The PDK used here is IHP SG13G2 with a modified .lib file: the timing, capacitance and power values were changed, while the .lef, .gds and wire RC files are unchanged. All results below are for the modified .lib, and differ from what the original PDK gives.

`src/rtl/mem_port_arbiter_if.sv`:
```
// Bundles the IF, D and memory-side signals of the memory port arbiter.
// The master modport is the arbiter's view; the slave modport is the environment's view.
interface mem_port_arbiter_if #(
    parameter int ADDR_WIDTH = 32,
    parameter int DATA_WIDTH = 32
);
    logic                  if_req;
    logic [ADDR_WIDTH-1:0] if_addr;
    logic                  if_gnt;
    logic                  if_rvalid;
    logic [DATA_WIDTH-1:0] if_rdata;

    logic                  d_req;
    logic                  d_we;
    logic [ADDR_WIDTH-1:0] d_addr;
    logic [DATA_WIDTH-1:0] d_wdata;
    logic                  d_gnt;
    logic                  d_rvalid;
    logic [DATA_WIDTH-1:0] d_rdata;

    logic                  mem_req;
    logic                  mem_we;
    logic [ADDR_WIDTH-1:0] mem_addr;
    logic [DATA_WIDTH-1:0] mem_wdata;
    logic                  mem_ack;
    logic [DATA_WIDTH-1:0] mem_rdata;

    modport master (
        input  if_req, if_addr, d_req, d_we, d_addr, d_wdata, mem_ack, mem_rdata,
        output if_gnt, if_rvalid, if_rdata, d_gnt, d_rvalid, d_rdata,
        output mem_req, mem_we, mem_addr, mem_wdata
    );

    modport slave (
        output if_req, if_addr, d_req, d_we, d_addr, d_wdata, mem_ack, mem_rdata,
        input  if_gnt, if_rvalid, if_rdata, d_gnt, d_rvalid, d_rdata,
        input  mem_req, mem_we, mem_addr, mem_wdata
    );
endinterface

```
`src/rtl/mem_port_arbiter.sv`:
```
// Shares one memory port between instruction fetch (IF) and the load/store stage (D).
// D has priority; after MAX_WAIT consecutive lost arbitrations IF is forced to win.
module mem_port_arbiter #(
    parameter int ADDR_WIDTH = 32,
    parameter int DATA_WIDTH = 32,
    parameter int MAX_WAIT   = 4,
    localparam int WCW       = $clog2(MAX_WAIT + 1)
) (
    input  logic           clk,
    input  logic           reset,
    mem_port_arbiter_if.master bus,
    output logic           busy,
    output logic [1:0]     dbg_state_o,
    output logic [WCW-1:0] dbg_wait_cnt_o
);

    // Handshake: a request is accepted in the IDLE cycle where its gnt pulses;
    // the memory side holds mem_req and its fields stable until the cycle mem_ack=1,
    // and the owner sees exactly one rvalid pulse in the following cycle.
    typedef enum logic [1:0] {
        ST_IDLE = 2'd0,
        ST_BUSY = 2'd1,
        ST_RESP = 2'd2
    } state_e;

    localparam logic [WCW-1:0] MAX_WAIT_C = WCW'(MAX_WAIT);
    localparam logic           OWNER_IF   = 1'b0;
    localparam logic           OWNER_D    = 1'b1;

    state_e                state_q, state_d;
    logic                  owner_q, owner_d;
    logic [WCW-1:0]        wait_q, wait_d;
    logic [ADDR_WIDTH-1:0] addr_q, addr_d;
    logic                  we_q, we_d;
    logic [DATA_WIDTH-1:0] wdata_q, wdata_d;
    logic [DATA_WIDTH-1:0] rdata_q, rdata_d;

    logic if_gnt, d_gnt, d_win, if_win;

    always_ff @(posedge clk or negedge reset) begin
        if (!reset) begin
            state_q <= ST_IDLE;
            owner_q <= OWNER_IF;
            wait_q  <= '0;
            addr_q  <= '0;
            we_q    <= 1'b0;
            wdata_q <= '0;
            rdata_q <= '0;
        end else begin
            state_q <= state_d;
            owner_q <= owner_d;
            wait_q  <= wait_d;
            addr_q  <= addr_d;
            we_q    <= we_d;
            wdata_q <= wdata_d;
            rdata_q <= rdata_d;
        end
    end

    always_comb begin
        state_d = state_q;
        owner_d = owner_q;
        wait_d  = wait_q;
        addr_d  = addr_q;
        we_d    = we_q;
        wdata_d = wdata_q;
        rdata_d = rdata_q;
        if_gnt  = 1'b0;
        d_gnt   = 1'b0;
        d_win   = 1'b0;
        if_win  = 1'b0;

        case (state_q)
            ST_IDLE: begin
                // Gating with reset keeps the combinational grants low while reset is held.
                if (reset) begin
                    d_win  = bus.d_req && !(bus.if_req && (wait_q == MAX_WAIT_C));
                    if_win = bus.if_req && !d_win;
                end
                if (d_win) begin
                    d_gnt   = 1'b1;
                    owner_d = OWNER_D;
                    addr_d  = bus.d_addr;
                    we_d    = bus.d_we;
                    wdata_d = bus.d_wdata;
                    if (bus.if_req && (wait_q != MAX_WAIT_C)) wait_d = wait_q + WCW'(1);
                    state_d = ST_BUSY;
                end else if (if_win) begin
                    if_gnt  = 1'b1;
                    owner_d = OWNER_IF;
                    addr_d  = bus.if_addr;
                    we_d    = 1'b0;
                    wdata_d = '0;
                    wait_d  = '0;
                    state_d = ST_BUSY;
                end
            end
            ST_BUSY: begin
                if (bus.mem_ack) begin
                    if (!we_q) rdata_d = bus.mem_rdata;
                    state_d = ST_RESP;
                end
            end
            ST_RESP: state_d = ST_IDLE;
            default: state_d = ST_IDLE;
        endcase
    end

    assign bus.if_gnt    = if_gnt;
    assign bus.d_gnt     = d_gnt;
    assign bus.if_rvalid = (state_q == ST_RESP) && (owner_q == OWNER_IF);
    assign bus.d_rvalid  = (state_q == ST_RESP) && (owner_q == OWNER_D);
    assign bus.if_rdata  = rdata_q;
    assign bus.d_rdata   = rdata_q;

    // Memory fields are forced to zero whenever no request is presented.
    assign bus.mem_req   = (state_q == ST_BUSY);
    assign bus.mem_we    = (state_q == ST_BUSY) ? we_q    : 1'b0;
    assign bus.mem_addr  = (state_q == ST_BUSY) ? addr_q  : '0;
    assign bus.mem_wdata = (state_q == ST_BUSY) ? wdata_q : '0;

    assign busy           = (state_q != ST_IDLE);
    assign dbg_state_o    = state_q;
    assign dbg_wait_cnt_o = wait_q;

endmodule
```
`src/flat_wrapper.sv`:
```
// flat-port wrapper written by rule: the top's interface ports become plain ports
module mem_port_arbiter_flat 
#(
    parameter int ADDR_WIDTH = 32,
    parameter int DATA_WIDTH = 32,
    parameter int MAX_WAIT   = 4,
    localparam int WCW       = $clog2(MAX_WAIT + 1)
)
  (clk, reset, busy, dbg_state_o, dbg_wait_cnt_o, bus_if_req, bus_if_addr, bus_d_req, bus_d_we, bus_d_addr, bus_d_wdata, bus_mem_ack, bus_mem_rdata, bus_if_gnt, bus_if_rvalid, bus_if_rdata, bus_d_gnt, bus_d_rvalid, bus_d_rdata, bus_mem_req, bus_mem_we, bus_mem_addr, bus_mem_wdata);
  mem_port_arbiter_if #(.ADDR_WIDTH(ADDR_WIDTH), .DATA_WIDTH(DATA_WIDTH)) bus_i ();
  input  logic clk;
  input  logic reset;
  output logic busy;
  output logic [1:0] dbg_state_o;
  output logic [WCW-1:0] dbg_wait_cnt_o;
  input wire logic [$bits(bus_i.if_req)-1:0] bus_if_req;
  input wire logic [$bits(bus_i.if_addr)-1:0] bus_if_addr;
  input wire logic [$bits(bus_i.d_req)-1:0] bus_d_req;
  input wire logic [$bits(bus_i.d_we)-1:0] bus_d_we;
  input wire logic [$bits(bus_i.d_addr)-1:0] bus_d_addr;
  input wire logic [$bits(bus_i.d_wdata)-1:0] bus_d_wdata;
  input wire logic [$bits(bus_i.mem_ack)-1:0] bus_mem_ack;
  input wire logic [$bits(bus_i.mem_rdata)-1:0] bus_mem_rdata;
  output wire logic [$bits(bus_i.if_gnt)-1:0] bus_if_gnt;
  output wire logic [$bits(bus_i.if_rvalid)-1:0] bus_if_rvalid;
  output wire logic [$bits(bus_i.if_rdata)-1:0] bus_if_rdata;
  output wire logic [$bits(bus_i.d_gnt)-1:0] bus_d_gnt;
  output wire logic [$bits(bus_i.d_rvalid)-1:0] bus_d_rvalid;
  output wire logic [$bits(bus_i.d_rdata)-1:0] bus_d_rdata;
  output wire logic [$bits(bus_i.mem_req)-1:0] bus_mem_req;
  output wire logic [$bits(bus_i.mem_we)-1:0] bus_mem_we;
  output wire logic [$bits(bus_i.mem_addr)-1:0] bus_mem_addr;
  output wire logic [$bits(bus_i.mem_wdata)-1:0] bus_mem_wdata;
  assign bus_i.if_req = bus_if_req;
  assign bus_i.if_addr = bus_if_addr;
  assign bus_i.d_req = bus_d_req;
  assign bus_i.d_we = bus_d_we;
  assign bus_i.d_addr = bus_d_addr;
  assign bus_i.d_wdata = bus_d_wdata;
  assign bus_i.mem_ack = bus_mem_ack;
  assign bus_i.mem_rdata = bus_mem_rdata;
  assign bus_if_gnt = bus_i.if_gnt;
  assign bus_if_rvalid = bus_i.if_rvalid;
  assign bus_if_rdata = bus_i.if_rdata;
  assign bus_d_gnt = bus_i.d_gnt;
  assign bus_d_rvalid = bus_i.d_rvalid;
  assign bus_d_rdata = bus_i.d_rdata;
  assign bus_mem_req = bus_i.mem_req;
  assign bus_mem_we = bus_i.mem_we;
  assign bus_mem_addr = bus_i.mem_addr;
  assign bus_mem_wdata = bus_i.mem_wdata;
  mem_port_arbiter #(.ADDR_WIDTH(ADDR_WIDTH), .DATA_WIDTH(DATA_WIDTH), .MAX_WAIT(MAX_WAIT)) u_core (.clk(clk), .reset(reset), .bus(bus_i), .busy(busy), .dbg_state_o(dbg_state_o), .dbg_wait_cnt_o(dbg_wait_cnt_o));
endmodule
```
`config.mk`:
```
export PLATFORM = ihp-sg13g2
export DESIGN_NAME = mem_port_arbiter_flat
export DESIGN_NICKNAME = d
export VERILOG_FILES = /design/src/rtl/mem_port_arbiter_if.sv /design/src/rtl/mem_port_arbiter.sv /design/src/flat_wrapper.sv
export SDC_FILE = /design/constraint.sdc
export NUM_CORES = 1
export LEC_CHECK = 0
export BUFFER_PORTS_ARGS = -buffer_cell sg13g2_buf_1
export CAP_MARGIN = 20
export CORE_MARGIN = 25
export CORE_UTILIZATION = 45
export CTS_CLUSTER_SIZE = 6
export DETAILED_ROUTE_END_ITERATION = 16
export GPL_TIMING_DRIVEN = 0
export HOLD_SLACK_MARGIN = 0.1
export LIB_FILES = /design/modified/sg13g2_stdcell_typ_1p20V_25C.lib
export PLACE_DENSITY_LB_ADDON = 0.12
export SLEW_MARGIN = 20
export SYNTH_ARGS = -nofsm -noshare
export SYNTH_HDL_FRONTEND = slang
export SYNTH_SLANG_ARGS = --single-unit
export TNS_END_PERCENT = 5
```
`constraint.sdc`:
```
create_clock -name clk -period 3.7 [get_ports clk]
set_clock_uncertainty 0.15 [all_clocks]
set_input_delay 0.74 -clock clk [delete_from_list [all_inputs] [get_ports clk]]
set_output_delay 0.74 -clock clk [all_outputs]
set_load 0.01 [all_outputs]
```
`ihp-sg13g2_excerpts/config.mk`:
```
# Some lines of ihp-sg13g2/config.mk
# The design's config.mk overrides what is set with ?=.
export DONT_USE_CELLS += \
sg13g2_lgcp_1 \
sg13g2_sighold \
sg13g2_slgcp_1 \
sg13g2_dfrbp_2
export MIN_ROUTING_LAYER    ?= Metal2
export MAX_ROUTING_LAYER    ?= Metal5
```
`ihp-sg13g2_excerpts/tech.lef`:
```
# Some lines of ihp-sg13g2/lef/sg13g2_tech.lef
LAYER Metal1
  TYPE ROUTING ;
  DIRECTION HORIZONTAL ;
  PITCH 0.42 ;
  WIDTH 0.16 ;
END Metal1
LAYER Metal2
  TYPE ROUTING ;
  DIRECTION VERTICAL ;
  PITCH 0.48 ;
  WIDTH 0.20 ;
END Metal2
LAYER Metal3
  TYPE ROUTING ;
  DIRECTION HORIZONTAL ;
  PITCH 0.42 ;
  WIDTH 0.20 ;
END Metal3
LAYER Metal4
  TYPE ROUTING ;
  DIRECTION VERTICAL ;
  PITCH 0.48 ;
  WIDTH 0.20 ;
END Metal4
LAYER Metal5
  TYPE ROUTING ;
  DIRECTION HORIZONTAL ;
  PITCH 0.42 ;
  WIDTH 0.20 ;
END Metal5
# Some lines of ihp-sg13g2/lef/sg13g2_stdcell.lef
SITE CoreSite
  CLASS CORE ;
  SIZE 0.48 BY 3.78 ;
END CoreSite
```
`ihp-sg13g2_excerpts/setRC.tcl`:
```
# Some lines of ihp-sg13g2/setRC.tcl
# Resistance in kohm and capacitance in pF, per um of wire. Final timing uses extracted values instead.
set_layer_rc -layer Metal2 -resistance 2.53519E-03 -capacitance 1.69121E-04
set_layer_rc -layer Metal3 -resistance 1.54329E-03 -capacitance 1.82832E-04
set_layer_rc -layer Metal4 -resistance 6.31424E-04 -capacitance 1.66454E-04
set_layer_rc -layer Metal5 -resistance 6.84051E-04 -capacitance 8.57431E-05
set_wire_rc -signal -resistance 2.07259E-03 -capacitance 1.73072E-04
set_wire_rc -clock -resistance 2.48603E-03 -capacitance 1.44812E-04
```
`ihp-sg13g2_excerpts/modified/cells.lib`:
```
/* modified .lib: these are not the original PDK's values */
/* An excerpt, not the whole library; the values are the modified ones that the flow read. Cells:
   for some kinds of gate, the type with the most total area after synthesis of run 1. It also
   covers part of the worst setup path after synthesis of run 1. Delay tables are given for some
   arcs of that path, cut to the rows and columns near its slews and loads. The other tables are
   samples, cut to their first index points. Other cells, attributes and tables are omitted. */
/* /design/modified/sg13g2_stdcell_typ_1p20V_25C.lib (modified) */
library (sg13g2_stdcell_typ_1p20V_25C) {
  delay_model : table_lookup;
  capacitive_load_unit (1,pf);
  leakage_power_unit : "1pW";
  time_unit : "1ns";
  voltage_unit : "1V";
  nom_voltage : 1.2;
  power_lut_template (POWER_7x7ds1) {
    variable_1 : input_transition_time;
    variable_2 : total_output_net_capacitance;
  }
  lu_table_template (TIMING_DELAY_7x7ds1) {
    variable_1 : input_net_transition;
    variable_2 : total_output_net_capacitance;
  }
  power_lut_template (passive_POWER_7x1ds1) {
    variable_1 : input_transition_time;
  }
  cell (sg13g2_a21oi_2) {
    area : 14.5152;
    pin (Y) {
      direction : "output";
      function : "!((A1*A2)+B1)";
      timing () {
        related_pin : "A2";
        timing_sense : negative_unate;
        timing_type : combinational;
        cell_fall (TIMING_DELAY_7x7ds1) {
          index_1 ("0.0966, 0.174");
          index_2 ("0.001, 0.0468");
          values ( \
            "0.0652655, 0.166546", \
            "0.0823048, 0.197201" \
          );
        }
      }
    }
    pin (A1) {
      direction : "input";
      capacitance : 0.00610369;
      rise_capacitance : 0.00604602;
      fall_capacitance : 0.00616136;
    }
    pin (A2) {
      direction : "input";
      capacitance : 0.00638429;
      rise_capacitance : 0.00647993;
      fall_capacitance : 0.00628866;
    }
    pin (B1) {
      direction : "input";
      capacitance : 0.00592212;
      rise_capacitance : 0.00607073;
      fall_capacitance : 0.00577349;
    }
  }
  cell (sg13g2_a22oi_1) {
    area : 10.8486;
    cell_leakage_power : 93.0396;
    pin (Y) {
      direction : "output";
      function : "!((A1*A2)+(B1*B2))";
    }
    pin (A1) {
      direction : "input";
      capacitance : 0.00325879;
      rise_capacitance : 0.0032346;
      fall_capacitance : 0.00328298;
    }
    pin (A2) {
      direction : "input";
      capacitance : 0.00325047;
      rise_capacitance : 0.00330441;
      fall_capacitance : 0.00319655;
    }
    pin (B1) {
      direction : "input";
      capacitance : 0.00318976;
      rise_capacitance : 0.0033338;
      fall_capacitance : 0.00304573;
    }
    pin (B2) {
      direction : "input";
      capacitance : 0.00316616;
      rise_capacitance : 0.00323273;
      fall_capacitance : 0.0030996;
    }
  }
  cell (sg13g2_and2_1) {
    area : 9.072;
    cell_leakage_power : 165.132;
    pin (X) {
      direction : "output";
      function : "(A*B)";
      timing () {
        related_pin : "A";
        timing_sense : positive_unate;
        timing_type : combinational;
        cell_rise (TIMING_DELAY_7x7ds1) {
          index_1 ("0.0186, 0.0966");
          index_2 ("0.001, 0.0234");
          values ( \
            "0.0662975, 0.135082", \
            "0.0984872, 0.168245" \
          );
        }
      }
      internal_power () {
        related_pin : "B";
        rise_power (POWER_7x7ds1) {
          index_1 ("0.0186, 0.0966, 0.174");
          index_2 ("0.001, 0.0234, 0.039");
          values ( \
            "0.0100123, 0.010528, 0.010531", \
            "0.00969643, 0.0101581, 0.0102815", \
            "0.00963889, 0.0100237, 0.0100682" \
          );
        }
      }
    }
    pin (A) {
      direction : "input";
      capacitance : 0.00274596;
      rise_capacitance : 0.00274792;
      fall_capacitance : 0.002744;
    }
    pin (B) {
      direction : "input";
      capacitance : 0.00273901;
      rise_capacitance : 0.00279666;
      fall_capacitance : 0.00268136;
    }
  }
  cell (sg13g2_buf_1) {
    area : 7.2576;
    cell_leakage_power : 61.7775;
    pin (X) {
      direction : "output";
      function : "A";
    }
    pin (A) {
      direction : "input";
      capacitance : 0.002535;
      rise_capacitance : 0.00256786;
      fall_capacitance : 0.00250214;
    }
  }
  cell (sg13g2_buf_4) {
    area : 14.5152;
    pin (X) {
      direction : "output";
      function : "A";
      timing () {
        related_pin : "A";
        timing_sense : positive_unate;
        timing_type : combinational;
        cell_rise (TIMING_DELAY_7x7ds1) {
          index_1 ("0.0186, 0.0966");
          index_2 ("0.001, 0.0936");
          values ( \
            "0.105585, 0.218243", \
            "0.167717, 0.282137" \
          );
        }
      }
    }
    pin (A) {
      direction : "input";
      capacitance : 0.00414641;
      rise_capacitance : 0.0043223;
      fall_capacitance : 0.00397052;
    }
  }
  cell (sg13g2_dfrbpq_1) {
    area : 48.9888;
    cell_leakage_power : 495.201;
    pin (Q) {
      direction : "output";
      function : "IQ";
      timing () {
        related_pin : "CLK";
        timing_sense : non_unate;
        timing_type : rising_edge;
        cell_rise (TIMING_DELAY_7x7ds1) {
          index_1 ("0.0186, 0.0966");
          index_2 ("0.001, 0.0234, 0.039");
          values ( \
            "0.142244, 0.201616, 0.241034", \
            "0.176434, 0.236329, 0.275852" \
          );
        }
      }
    }
    pin (CLK) {
      direction : "input";
      capacitance : 0.00235423;
      rise_capacitance : 0.00252395;
      fall_capacitance : 0.00215622;
      internal_power () {
        rise_power (passive_POWER_7x1ds1) {
          index_1 ("0.0186, 0.0966");
          values ( \
            "0.0123724, 0.0119398" \
          );
        }
      }
    }
    pin (D) {
      direction : "input";
      capacitance : 0.00120668;
      rise_capacitance : 0.0011981;
      fall_capacitance : 0.00121526;
    }
    pin (RESET_B) {
      direction : "input";
      capacitance : 0.00432366;
      rise_capacitance : 0.0043321;
      fall_capacitance : 0.00431662;
    }
    ff (IQ,IQN) {
      clear : "RESET_B'";
      clocked_on : "CLK";
      next_state : "D";
    }
  }
  cell (sg13g2_inv_1) {
    area : 5.4432;
    cell_leakage_power : 38.432;
    pin (Y) {
      direction : "output";
      function : "!(A)";
      timing () {
        related_pin : "A";
        timing_sense : negative_unate;
        timing_type : combinational;
        cell_fall (TIMING_DELAY_7x7ds1) {
          index_1 ("0.0186, 0.0966, 0.174");
          index_2 ("0.001, 0.0234");
          values ( \
            "0.0240594, 0.0872993", \
            "0.0480179, 0.142598", \
            "0.0609922, 0.183793" \
          );
        }
      }
    }
    pin (A) {
      direction : "input";
      capacitance : 0.00237998;
      rise_capacitance : 0.00242294;
      fall_capacitance : 0.00233704;
    }
  }
  cell (sg13g2_mux2_1) {
    area : 18.144;
    cell_leakage_power : 177.364;
    pin (X) {
      direction : "output";
      function : "(!S*A0)+(S*A1)";
      timing () {
        related_pin : "A0";
        timing_sense : positive_unate;
        timing_type : combinational;
        cell_rise (TIMING_DELAY_7x7ds1) {
          index_1 ("0.0186, 0.0966, 0.174");
          index_2 ("0.001, 0.0234, 0.039");
          values ( \
            "0.0948702, 0.179673, 0.232977", \
            "0.137516, 0.222718, 0.276138", \
            "0.166536, 0.252811, 0.306403" \
          );
        }
      }
      internal_power () {
        related_pin : "S";
        rise_power (POWER_7x7ds1) {
          index_1 ("0.0186, 0.0966");
          index_2 ("0.001, 0.0234, 0.039");
          values ( \
            "0.00889523, 0.00926822, 0.00929517", \
            "0.00880572, 0.0091598, 0.00921703" \
          );
        }
      }
    }
    pin (A0) {
      direction : "input";
      capacitance : 0.00261372;
      rise_capacitance : 0.00265363;
      fall_capacitance : 0.0025738;
    }
    pin (A1) {
      direction : "input";
      capacitance : 0.00271153;
      rise_capacitance : 0.00275129;
      fall_capacitance : 0.00267178;
    }
    pin (S) {
      direction : "input";
      capacitance : 0.00474729;
      rise_capacitance : 0.00479079;
      fall_capacitance : 0.00470379;
    }
  }
  cell (sg13g2_nand2_1) {
    area : 7.2576;
    cell_leakage_power : 58.4968;
    pin (Y) {
      direction : "output";
      function : "!(A*B)";
      timing () {
        related_pin : "B";
        timing_sense : negative_unate;
        timing_type : combinational;
        cell_rise (TIMING_DELAY_7x7ds1) {
          index_1 ("0.0186, 0.0966");
          index_2 ("0.001, 0.0234");
          values ( \
            "0.0283326, 0.0965536", \
            "0.0558932, 0.142816" \
          );
        }
      }
    }
    pin (A) {
      direction : "input";
      capacitance : 0.0034054;
      rise_capacitance : 0.00345462;
      fall_capacitance : 0.00335618;
    }
    pin (B) {
      direction : "input";
      capacitance : 0.00351418;
      rise_capacitance : 0.00365332;
      fall_capacitance : 0.00337504;
    }
  }
  cell (sg13g2_nor2b_1) {
    area : 9.072;
    cell_leakage_power : 102.904;
    pin (Y) {
      direction : "output";
      function : "!(A+!B_N)";
      timing () {
        related_pin : "B_N";
        timing_sense : positive_unate;
        timing_type : combinational;
        cell_rise (TIMING_DELAY_7x7ds1) {
          index_1 ("0.0186, 0.0966");
          index_2 ("0.001, 0.0234, 0.039");
          values ( \
            "0.113587, 0.321054, 0.462931", \
            "0.166578, 0.374436, 0.516748" \
          );
        }
      }
    }
    pin (A) {
      direction : "input";
      capacitance : 0.00239725;
      rise_capacitance : 0.00245785;
      fall_capacitance : 0.00233666;
    }
    pin (B_N) {
      direction : "input";
      capacitance : 0.00185806;
      rise_capacitance : 0.00188283;
      fall_capacitance : 0.00183331;
    }
  }
  cell (sg13g2_o21ai_1) {
    area : 9.072;
    cell_leakage_power : 136.771;
    pin (Y) {
      direction : "output";
      function : "!((A1+A2)*B1)";
      timing () {
        related_pin : "A1";
        timing_sense : negative_unate;
        timing_type : combinational;
        cell_rise (TIMING_DELAY_7x7ds1) {
          index_1 ("0.0186, 0.0966, 0.174");
          index_2 ("0.001, 0.0234");
          values ( \
            "0.078873, 0.26388", \
            "0.112511, 0.302118", \
            "0.134383, 0.334843" \
          );
        }
      }
    }
    pin (A1) {
      direction : "input";
      capacitance : 0.00279839;
      rise_capacitance : 0.00287527;
      fall_capacitance : 0.0027215;
    }
    pin (A2) {
      direction : "input";
      capacitance : 0.0027727;
      rise_capacitance : 0.00292786;
      fall_capacitance : 0.00261754;
    }
    pin (B1) {
      direction : "input";
      capacitance : 0.00266399;
      rise_capacitance : 0.00273868;
      fall_capacitance : 0.0025893;
    }
  }
  cell (sg13g2_or2_1) {
    area : 9.072;
    cell_leakage_power : 134.427;
    pin (X) {
      direction : "output";
      function : "(A+B)";
      timing () {
        related_pin : "A";
        timing_sense : positive_unate;
        timing_type : combinational;
        cell_rise (TIMING_DELAY_7x7ds1) {
          index_1 ("0.0186, 0.0966, 0.174");
          index_2 ("0.001, 0.0234");
          values ( \
            "0.0839864, 0.182288", \
            "0.13936, 0.238442", \
            "0.175071, 0.275447" \
          );
        }
      }
    }
    pin (A) {
      direction : "input";
      capacitance : 0.00204906;
      rise_capacitance : 0.00204122;
      fall_capacitance : 0.0020569;
    }
    pin (B) {
      direction : "input";
      capacitance : 0.00190661;
      rise_capacitance : 0.00194964;
      fall_capacitance : 0.00186357;
    }
  }
}
```
The following results are with the modified .lib, not the original.
Word level (Yosys, flattened, before mapping)

Index checks and enable logic that the tools add are counted.

$add $sub $neg: 1
Equal/unequal tests: 7
Muxes and demuxes: 26
Bitwise operators: 2
Reduce and logical (&&, ||, !) cells: 15

Operators by type and width:

| kind                  | number |
|---|---|
| $mux W32              | 6 |
| $mux W1               | 13 |
| $mux W3               | 3 |
| $logic_and A1 B1 Y1   | 6 |
| $mux W2               | 3 |
| $reduce_and A3 Y1     | 2 |
| $ne A2 B2 Y1 const B  | 2 |
| $pmux W2 S2           | 1 |
| $reduce_and A2 Y1     | 2 |
| $reduce_bool A2 Y1    | 2 |
| $add A3 B1 Y3 const B | 1 |
| $eq A3 B3 Y1 const B  | 1 |
| $ne A3 B1 Y1 const B  | 1 |
| $ne A3 B3 Y1 const B  | 1 |
| $eq A2 B1 Y1 const B  | 1 |
| $eq A2 B2 Y1 const B  | 1 |
| $logic_not A1 Y1      | 2 |
| $logic_not A2 Y1      | 1 |
| $not A1 Y1            | 2 |

Bits in registers: 103
Input port bits: 134
Output and inout bits: 140
Logic and storage cells: 58

Depth between registers and ports, before layout

Gate-level depths: netlist of run 1.

Depth after elaboration: 11
Gate-level depth with buffers: 7
Mapped depth without buffers: 4

Worst setup path after synthesis of run 1

No wires, ideal clock.

Path type: input port to output port
From: in bus_if_req
To: out bus_d_gnt
Arrival time: 1529 ps
Required time: 2810 ps
Setup slack: 1281 ps
Stages on the path: 6
Cell sequence: nor2b_1 -> a21oi_2 -> nand2_1 -> buf_4 -> buf_4 -> inv_1

Longest elaborated chain between the ends: 7

Ends and longest elaborated chain:

| element             | RTL line               | text |
|---|---|---|
| start: declaration  | flat_wrapper.sv:16     | `input wire logic [$bits(bus_i.if_req)-1:0] bus_if_req;` |
| $logic_and A1 B1 Y1 | mem_port_arbiter.sv:77 | `d_win = bus.d_req && !(bus.if_req && (wait_q == MAX_WAIT_C));` |
| $logic_not A1 Y1    | mem_port_arbiter.sv:77 |  |
| $logic_and A1 B1 Y1 | mem_port_arbiter.sv:77 |  |
| $mux W1             | mem_port_arbiter.sv:76 | `if (reset) begin` |
| $mux W1             | mem_port_arbiter.sv:73 | `case (state_q)` |
| $mux W1             | mem_port_arbiter.sv:80 | `if (d_win) begin` |
| $mux W1             | mem_port_arbiter.sv:73 |  |
| end: declaration    | flat_wrapper.sv:27     | `output wire logic [$bits(bus_i.d_gnt)-1:0] bus_d_gnt;` |

No other way between the ends. The select of a mux whose other input is x is not followed.

Final worst setup path of run 1

From: in reset
To: out bus_d_gnt

Longest elaborated chain between the ends: 4

Ends and longest elaborated chain:

| element            | RTL line               | text |
|---|---|---|
| start: declaration | flat_wrapper.sv:12     | `input logic reset;` |
| $mux W1            | mem_port_arbiter.sv:76 |  |
| $mux W1            | mem_port_arbiter.sv:73 |  |
| $mux W1            | mem_port_arbiter.sv:80 |  |
| $mux W1            | mem_port_arbiter.sv:73 |  |

No other way between the ends. The select of a mux whose other input is x is not followed.

Cells and area after synthesis of run 1, for the excerpt's cell types

Cells by type:

| library cell     | number | area of all instances (um2) |
|---|---|---|
| dfrbpq_1         | 103    | 5045.8 |
| and2_1           | 66     | 598.8 |
| mux2_1           | 32     | 580.6 |
| nand2_1          | 71     | 515.3 |
| inv_1            | 71     | 386.5 |
| a22oi_1          | 32     | 347.2 |
| o21ai_1          | 37     | 335.7 |
| buf_1            | 42     | 304.8 |
| buf_4            | 5      | 72.6 |
| nor2b_1          | 4      | 36.3 |
| a21oi_2          | 1      | 14.5 |
| or2_1            | 1      | 9.1 |
| other types (13) | 71     | 809.2 |
| total            | 536    | 9056.3 |

Slew, load and delay along the worst setup path after synthesis of run 1

No wires, ideal clock.

Path type: input port to output port
Input arrival: 0.7400 ns

Arc by arc:

| library cell | arc      | transitions  | input transition (ns) | output load (pF) | cell delay (ns) |
|---|---|---|---|---|---|
| nor2b_1      | B_N to Y | rise to rise | 0.0000                | 0.0095           | 0.1794 |
| a21oi_2      | A2 to Y  | rise to fall | 0.1672                | 0.0172           | 0.1210 |
| nand2_1      | B to Y   | fall to rise | 0.0921                | 0.0043           | 0.0670 |
| buf_4        | A to X   | rise to rise | 0.0486                | 0.0305           | 0.1656 |
| buf_4        | A to X   | rise to rise | 0.0717                | 0.0291           | 0.1824 |
| inv_1        | A to Y   | rise to fall | 0.0709                | 0.0100           | 0.0740 |

Arrival time: 1.5294 ns
Required time: 2.8100 ns
Setup slack: 1.2806 ns

The following results are with the modified .lib, not the original.
==> results of run 1 <==
power groups by stage:
| stage | logic, W | clock network, W | registers [W] |
|---|---|---|---|
| floorplan | 0.000782 | 0 | 0.00270 |
| global placement | 0.00132 | 0 | 0.00272 |
| detailed placement | 0.00139 | 0 | 0.00271 |
| CTS | 0.00139 | 0.000855 | 0.00269 |
| global route | 0.00152 | 0.000895 | 0.00273 |
| finish | 0.00136 | 0.000840 | 0.00268 |
synthesized netlist by cell type:
cell type / count
a21o_1: 1
a21oi_1: 32
a21oi_2: 1
a22oi_1: 32
and2_1: 66
and2_2: 1
and3_1: 1
buf_1: 42
buf_16: 3
buf_2: 16
buf_4: 5
buf_8: 2
dfrbpq_1: 103
inv_1: 71
mux2_1: 32
nand2_1: 71
nand2b_1: 1
nand3_1: 4
nand4_1: 5
nor2_2: 1
nor2b_1: 4
nor2b_2: 2
nor3_1: 2
o21ai_1: 37
or2_1: 1
sequential cells by signal, indices dropped and copies added, names as in the netlist:
name                   count
u_core.bus.d_rdata        32
u_core.dbg_state_o         2
u_core.we_q                1
u_core.dbg_wait_cnt_o      3
u_core.addr_q             32
u_core.owner_q             1
u_core.wdata_q            32
stage by stage:
stage	setup WS, ns	area [um^2]	hold slack, ns	setup TNS [ns]
3_5_place_dp	-0.5527	11380	0.1162	-0.5527
3_3_place_gp	-2.126	11030	0.1102	-165.48
4_1_cts	0.02599	12210	0.1290	0
6_report	0.2526	12220	0.1251	0
5_1_grt	0.02201	12220	0.1418	0
2_1_floorplan	1.281	9057	0.1014	0
layer usage:
layer | share of wire [%] | GRT usage [%] | vias to the layer above
Metal4 | 1.4 | 0.08539 | 0
Metal1 | - | - | 2448
Metal3 | 46 | 15.17 | 53
Metal5 | 0 | 0 | -
Metal2 | 52 | 22.53 | 2031
cells by family (layout without fill, tap and decap cells):
logic type	count (synthesis)	count (layout)	synth area share (%)
AOI/OAI and AO/OA	103	103	11.05
buffers and inverters	139	484	12.06
DFF	103	103	55.72
muxes	32	32	6.411
and+or+nand+nor	159	159	14.77
critical path, cell delays in order:
cell and delay [ns]:
buf_2 0.18, buf_8 0.19, buf_4 0.19, nand2_1 0.11
a21oi_2 0.16, nand2_1 0.10, buf_4 0.14, buf_2 0.18
buf_4 0.17, buf_2 0.18, inv_1 0.06, buf_1 0.16
final timing paths:
path | start | depth (start not counted) | to
min in group asynchronous | reset | 1 | u_core.addr_q[21]
setup / recovery | reset | 12 | bus_d_gnt
setup reg to reg | u_core.dbg_state_o[0] | 8 | u_core.bus.d_rdata[26]
hold reg to reg | u_core.wdata_q[10] | 2 | u_core.wdata_q[10]
hold / removal | u_core.wdata_q[10] | 2 | u_core.wdata_q[10]
max in group asynchronous | reset | 4 | u_core.wdata_q[4]
layout make-up:
cell class,count,area (um^2)
flip-flops and latches,103,5046
inverters,71,386.5
plain buffers,68,705.8
fillers,1074,7521
multi-input cells,294,2919
clock buffers,26,814.7
repair buffers,319,2344
timing repair:
item / CTS / global route
cloned: 0 / 0
gates resized for setup: 6 / 2
setup endpoints to repair: 1 / 1
==> flow_summary.ini, run 1 <==
[layout]
antenna_cells = 0
area_growth_pct = 34.88
final_cell_mix = buf_1, dfrbpq_1, inv_1, nand2_1, and2_1
fin_util_pct = 61.90
stdcell_count = 881
drive_gt1_share_pct = 6.016
nets = 1008
final_common_cell = buf_1

[logic_synthesis]
syn_nets = 670
synth_area_um2 = 9057
ys_seq_area_share_pct = 55.72
avgSynthCellArea_um2 = 16.90
yosysUniqueCellTypes = 25
ys_ff_latch = 103
ys_warn_count = 1
synth_cells = 536
synthTopCellsByArea = dfrbpq_1, and2_1, mux2_1
yosysTopAreaCell = dfrbpq_1
yosysTopAreaCellShare_pct = 55.72

[pwr]
swShare_pct = 26.10
p_int_w = 0.003607
p_sw_w = 0.001274
p_leak_nw = 427.0
power_frac_clock_pct = 17.2
power_frac_seq_pct = 55.0
power_w = 0.004881
combPwrFrac_pct = 27.8
vdd_drop_max_v = 0.008823
power.density_nw_per_um2 = 399.6

[floorplanning]
dieHeight_um = 191.9
die_area_um2 = 36810
rows = 37
n_tap_cell = 0
die_w_um = 191.9
core_area_um2 = 19740
io_pins = 274
start_util_pct = 45.89

[placed_design]
dp_hpwl_um = 21980
io_buffers = 272
routabilityCongestion = 0.6051
dp.cells = 856

[clock_network]
cts_tree = done
htree_num_levels = 4
numCtsBuffers = 17
insertion_delay_ns = 0.50
clock-root-buffer = buf_8
clock_path_buffers = 2
hold_buffers = 0
cts_setup_buffers = 0
cts.sinks = 103
path_clk_slew_ns = 0.05

[detailed_routing]
drc_errors = 0
wl_metal4_um = 365
wl_metal2_um = 13440
wl_per_cell_um = 29.21
final_antenna_net_count = 0
vias_per_cell = 5.144
drt-pass1-iter-count = 4
wl_um = 25740
vias = 4532
wl_metal3_um = 11930
dr.first_iter.drc_count = 292

[critical_path]
critPathArrivalTime_ns = 2.56
cp.required_ns = 2.81
reg2reg_slack_ns = 1.65
crit_path_end_kind = output pin
critPathKind = input port to output pin
path_max_fanout = 8
worstSetupStartpointType = input port

[timing]
drv_fanout = 1
setup-violations-final = 0
report.final.slew_viol_count = 0
rsz0062_at_grt = false
fmax_mhz = 290.1
finalHoldViolations = 0
period_share_pct = 93.17
fin_crit_ns = 3.447
worstMarginPinSlew_ns = 0.3475
slew_headroom_pct = 86.14

[grt]
grtUsageTotal_pct = 9.248
grt-ovfl-total = 0
grt_max_degree = 17
grt_antenna_before_repair = 0
grt_first_pass_wirelength_um = 36760
grt_pass1_vias = 4893

[flow_run]
drv_cap = 0

[outcome]
violations = max-fanout violations
outcome = finished, violations left

[min_path]
holdCritPathClass = register to register
Note: power is estimated with default switching activity, not from simulation.
==> inputs of run 2 (changes only) <==
- CORE_UTILIZATION: 45 -> 50
The following results are with the modified .lib, not the original.
==> run 2 against run 1 <==
The run still ends with max-fanout violations unresolved. Clock power fell by 37%. Combinational power is essentially flat. First-iteration DRC count decreased by 5.1%. Clock-buffer cell count unchanged. Core utilization is 5.0 points higher. Flip-flop and latch count stayed put. Power down 6.0%.
==> flow_summary.ini, run 2 (synthesized netlist as in run 1, its figures left out) <==
[flow_run]
drv_cap = 0

[grt]
grtUsageTotal_pct = 10.07
grt-ovfl-total = 0
grt_first_pass_wirelength_um = 37440
grt_pass1_vias = 4820
grt_max_degree = 17
grt_antenna_before_repair = 0

[timing]
drv_fanout = 1
fmax_mhz = 295.4
setup-tns-final_ns = 0
fin_crit_ns = 3.385
slew_headroom_pct = 84.92
report.final.slew_viol_count = 0
period_share_pct = 91.48
setup-violations-final = 0
worstMarginPinSlew_ns = 0.3782
finalHoldViolations = 0
rsz0062_at_grt = false

[critical_path]
critPathKind = register to output pin
worstReg2RegEnd = u_core.bus.d_rdata[14]
critPathArrivalTime_ns = 2.49
cp.required_ns = 2.81
timing.rr.start = u_core.dbg_state_o[0]
reg2reg_slack_ns = 1.64
worstSetupStartpointType = register
path_max_fanout = 8
reg2reg_depth = 8
crit_path_end_kind = output pin

[layout]
final_cell_mix = buf_1, dfrbpq_1, inv_1, nand2_1, and2_1
final_common_cell = buf_1
fillers = 923
stdcell_count = 881
nets = 1008
drive_gt1_share_pct = 5.902
multiInputGateArea_um2 = 2923
area_growth_pct = 30.87
seqCellArea_um2 = 5046
antenna_cells = 0

[detailed_routing]
final_antenna_net_count = 0
vias = 4673
wl_um = 25960
wl_per_cell_um = 29.47
dr.first_iter.drc_count = 277
wl_metal2_um = 14220
drc_errors = 0
wl_metal4_um = 376
vias_per_cell = 5.304
drt-pass1-iter-count = 4
wl_metal3_um = 11370

[min_path]
holdCritPathClass = register to register
holdPathStages = 2
hold_path.startpoint = u_core.wdata_q[1]
hold_path_end = u_core.wdata_q[1]

[clock_network]
cts_tree = done
clock-root-buffer = buf_4
htree_num_levels = 4
cts.sinks = 103
insertion_delay_ns = 0.55
path_clk_slew_ns = 0.06
clock_path_buffers = 2
numCtsBuffers = 17
hold_buffers = 0
cts_setup_buffers = 0

[floorplanning]
n_tap_cell = 0
rows = 35
dieHeight_um = 184.6
core_area_um2 = 17720
die_area_um2 = 34070
io_pins = 274
die_w_um = 184.6
start_util_pct = 51.12

[placed_design]
dp.cells = 856
routabilityCongestion = 0.6029
io_buffers = 272
dp_hpwl_um = 22280

[pwr]
vdd_drop_max_v = 0.006684
power.density_nw_per_um2 = 387.0
p_leak_nw = 342.3

[outcome]
outcome = finished, violations left
violations = max-fanout violations
## run 2: layout make-up
type | count | area share, %
Inverter | 71 | 3.260
Multi-Input combinational cell | 294 | 24.66
Timing Repair Buffer | 319 | 19.70
Sequential cell | 103 | 42.57
Buffer | 68 | 5.954
Clock buffer | 26 | 3.857
## run 2: what timing repair did
item,4_1_cts,5_1_grt
endpoints found under the setup margin,1,1
cloned,0,0
gates resized for setup,3,3
## run 2: how the worst max path moves through the flow
stage / start / to / slack [ns] / cells past startpoint
2_1_floorplan: bus_if_req / bus_d_gnt / 1.28 / 6
6_report: u_core.dbg_state_o[0] / bus_mem_wdata[29] / 0.32 / 8
4_1_cts: reset / bus_d_gnt / 0.03 / 11
3_5_place_dp: reset / bus_d_gnt / -0.26 / 12
3_3_place_gp: reset / bus_d_gnt / -2.14 / 8
5_1_grt: u_core.dbg_state_o[0] / bus_mem_wdata[25] / 0.06 / 8
## run 2: where the power goes
group	internal [W]	switching, W
clock	0.000271	0.000261
sequential	0.00248	0.000198
combinational	0.000601	0.000773
total	0.00335	0.00123
## run 2: layer usage
layer / track usage (%) / vias to the layer above / share of wire [%]
Metal5: 0 / - / 0
Metal4: 0 / 0 / 1.4
Metal3: 15.74 / 68 / 44
Metal2: 25.62 / 2156 / 55
Metal1: - / 2449 / -
## run 2: metrics by stage
| stage | total power, W | hold slack [ns] | cell area, um^2 | util [%] | worst slack, ns |
|---|---|---|---|---|---|
| after global placement | 0.004034 | 0.1095 | 11030 | 62.26 | -2.136 |
| after CTS | 0.004626 | 0.1300 | 11850 | 66.86 | 0.02593 |
| after floorplan | 0.003482 | 0.1014 | 9057 | - | 1.281 |
| after global routing | 0.004833 | 0.1452 | 11850 | 66.90 | 0.05649 |
| after detailed placement | 0.004108 | 0.1148 | 11380 | 64.23 | -0.2608 |
| final | 0.004587 | 0.1263 | 11850 | 66.90 | 0.3153 |
## run 2: worst max-delay path, cell delays in order, from the launching register on
cell and delay (ns):
dfrbpq_1 0.21, nor2b_2 0.19, buf_2 0.18, buf_2 0.18, buf_1 0.29, buf_2 0.25
buf_1 0.30, and2_1 0.15, buf_1 0.18
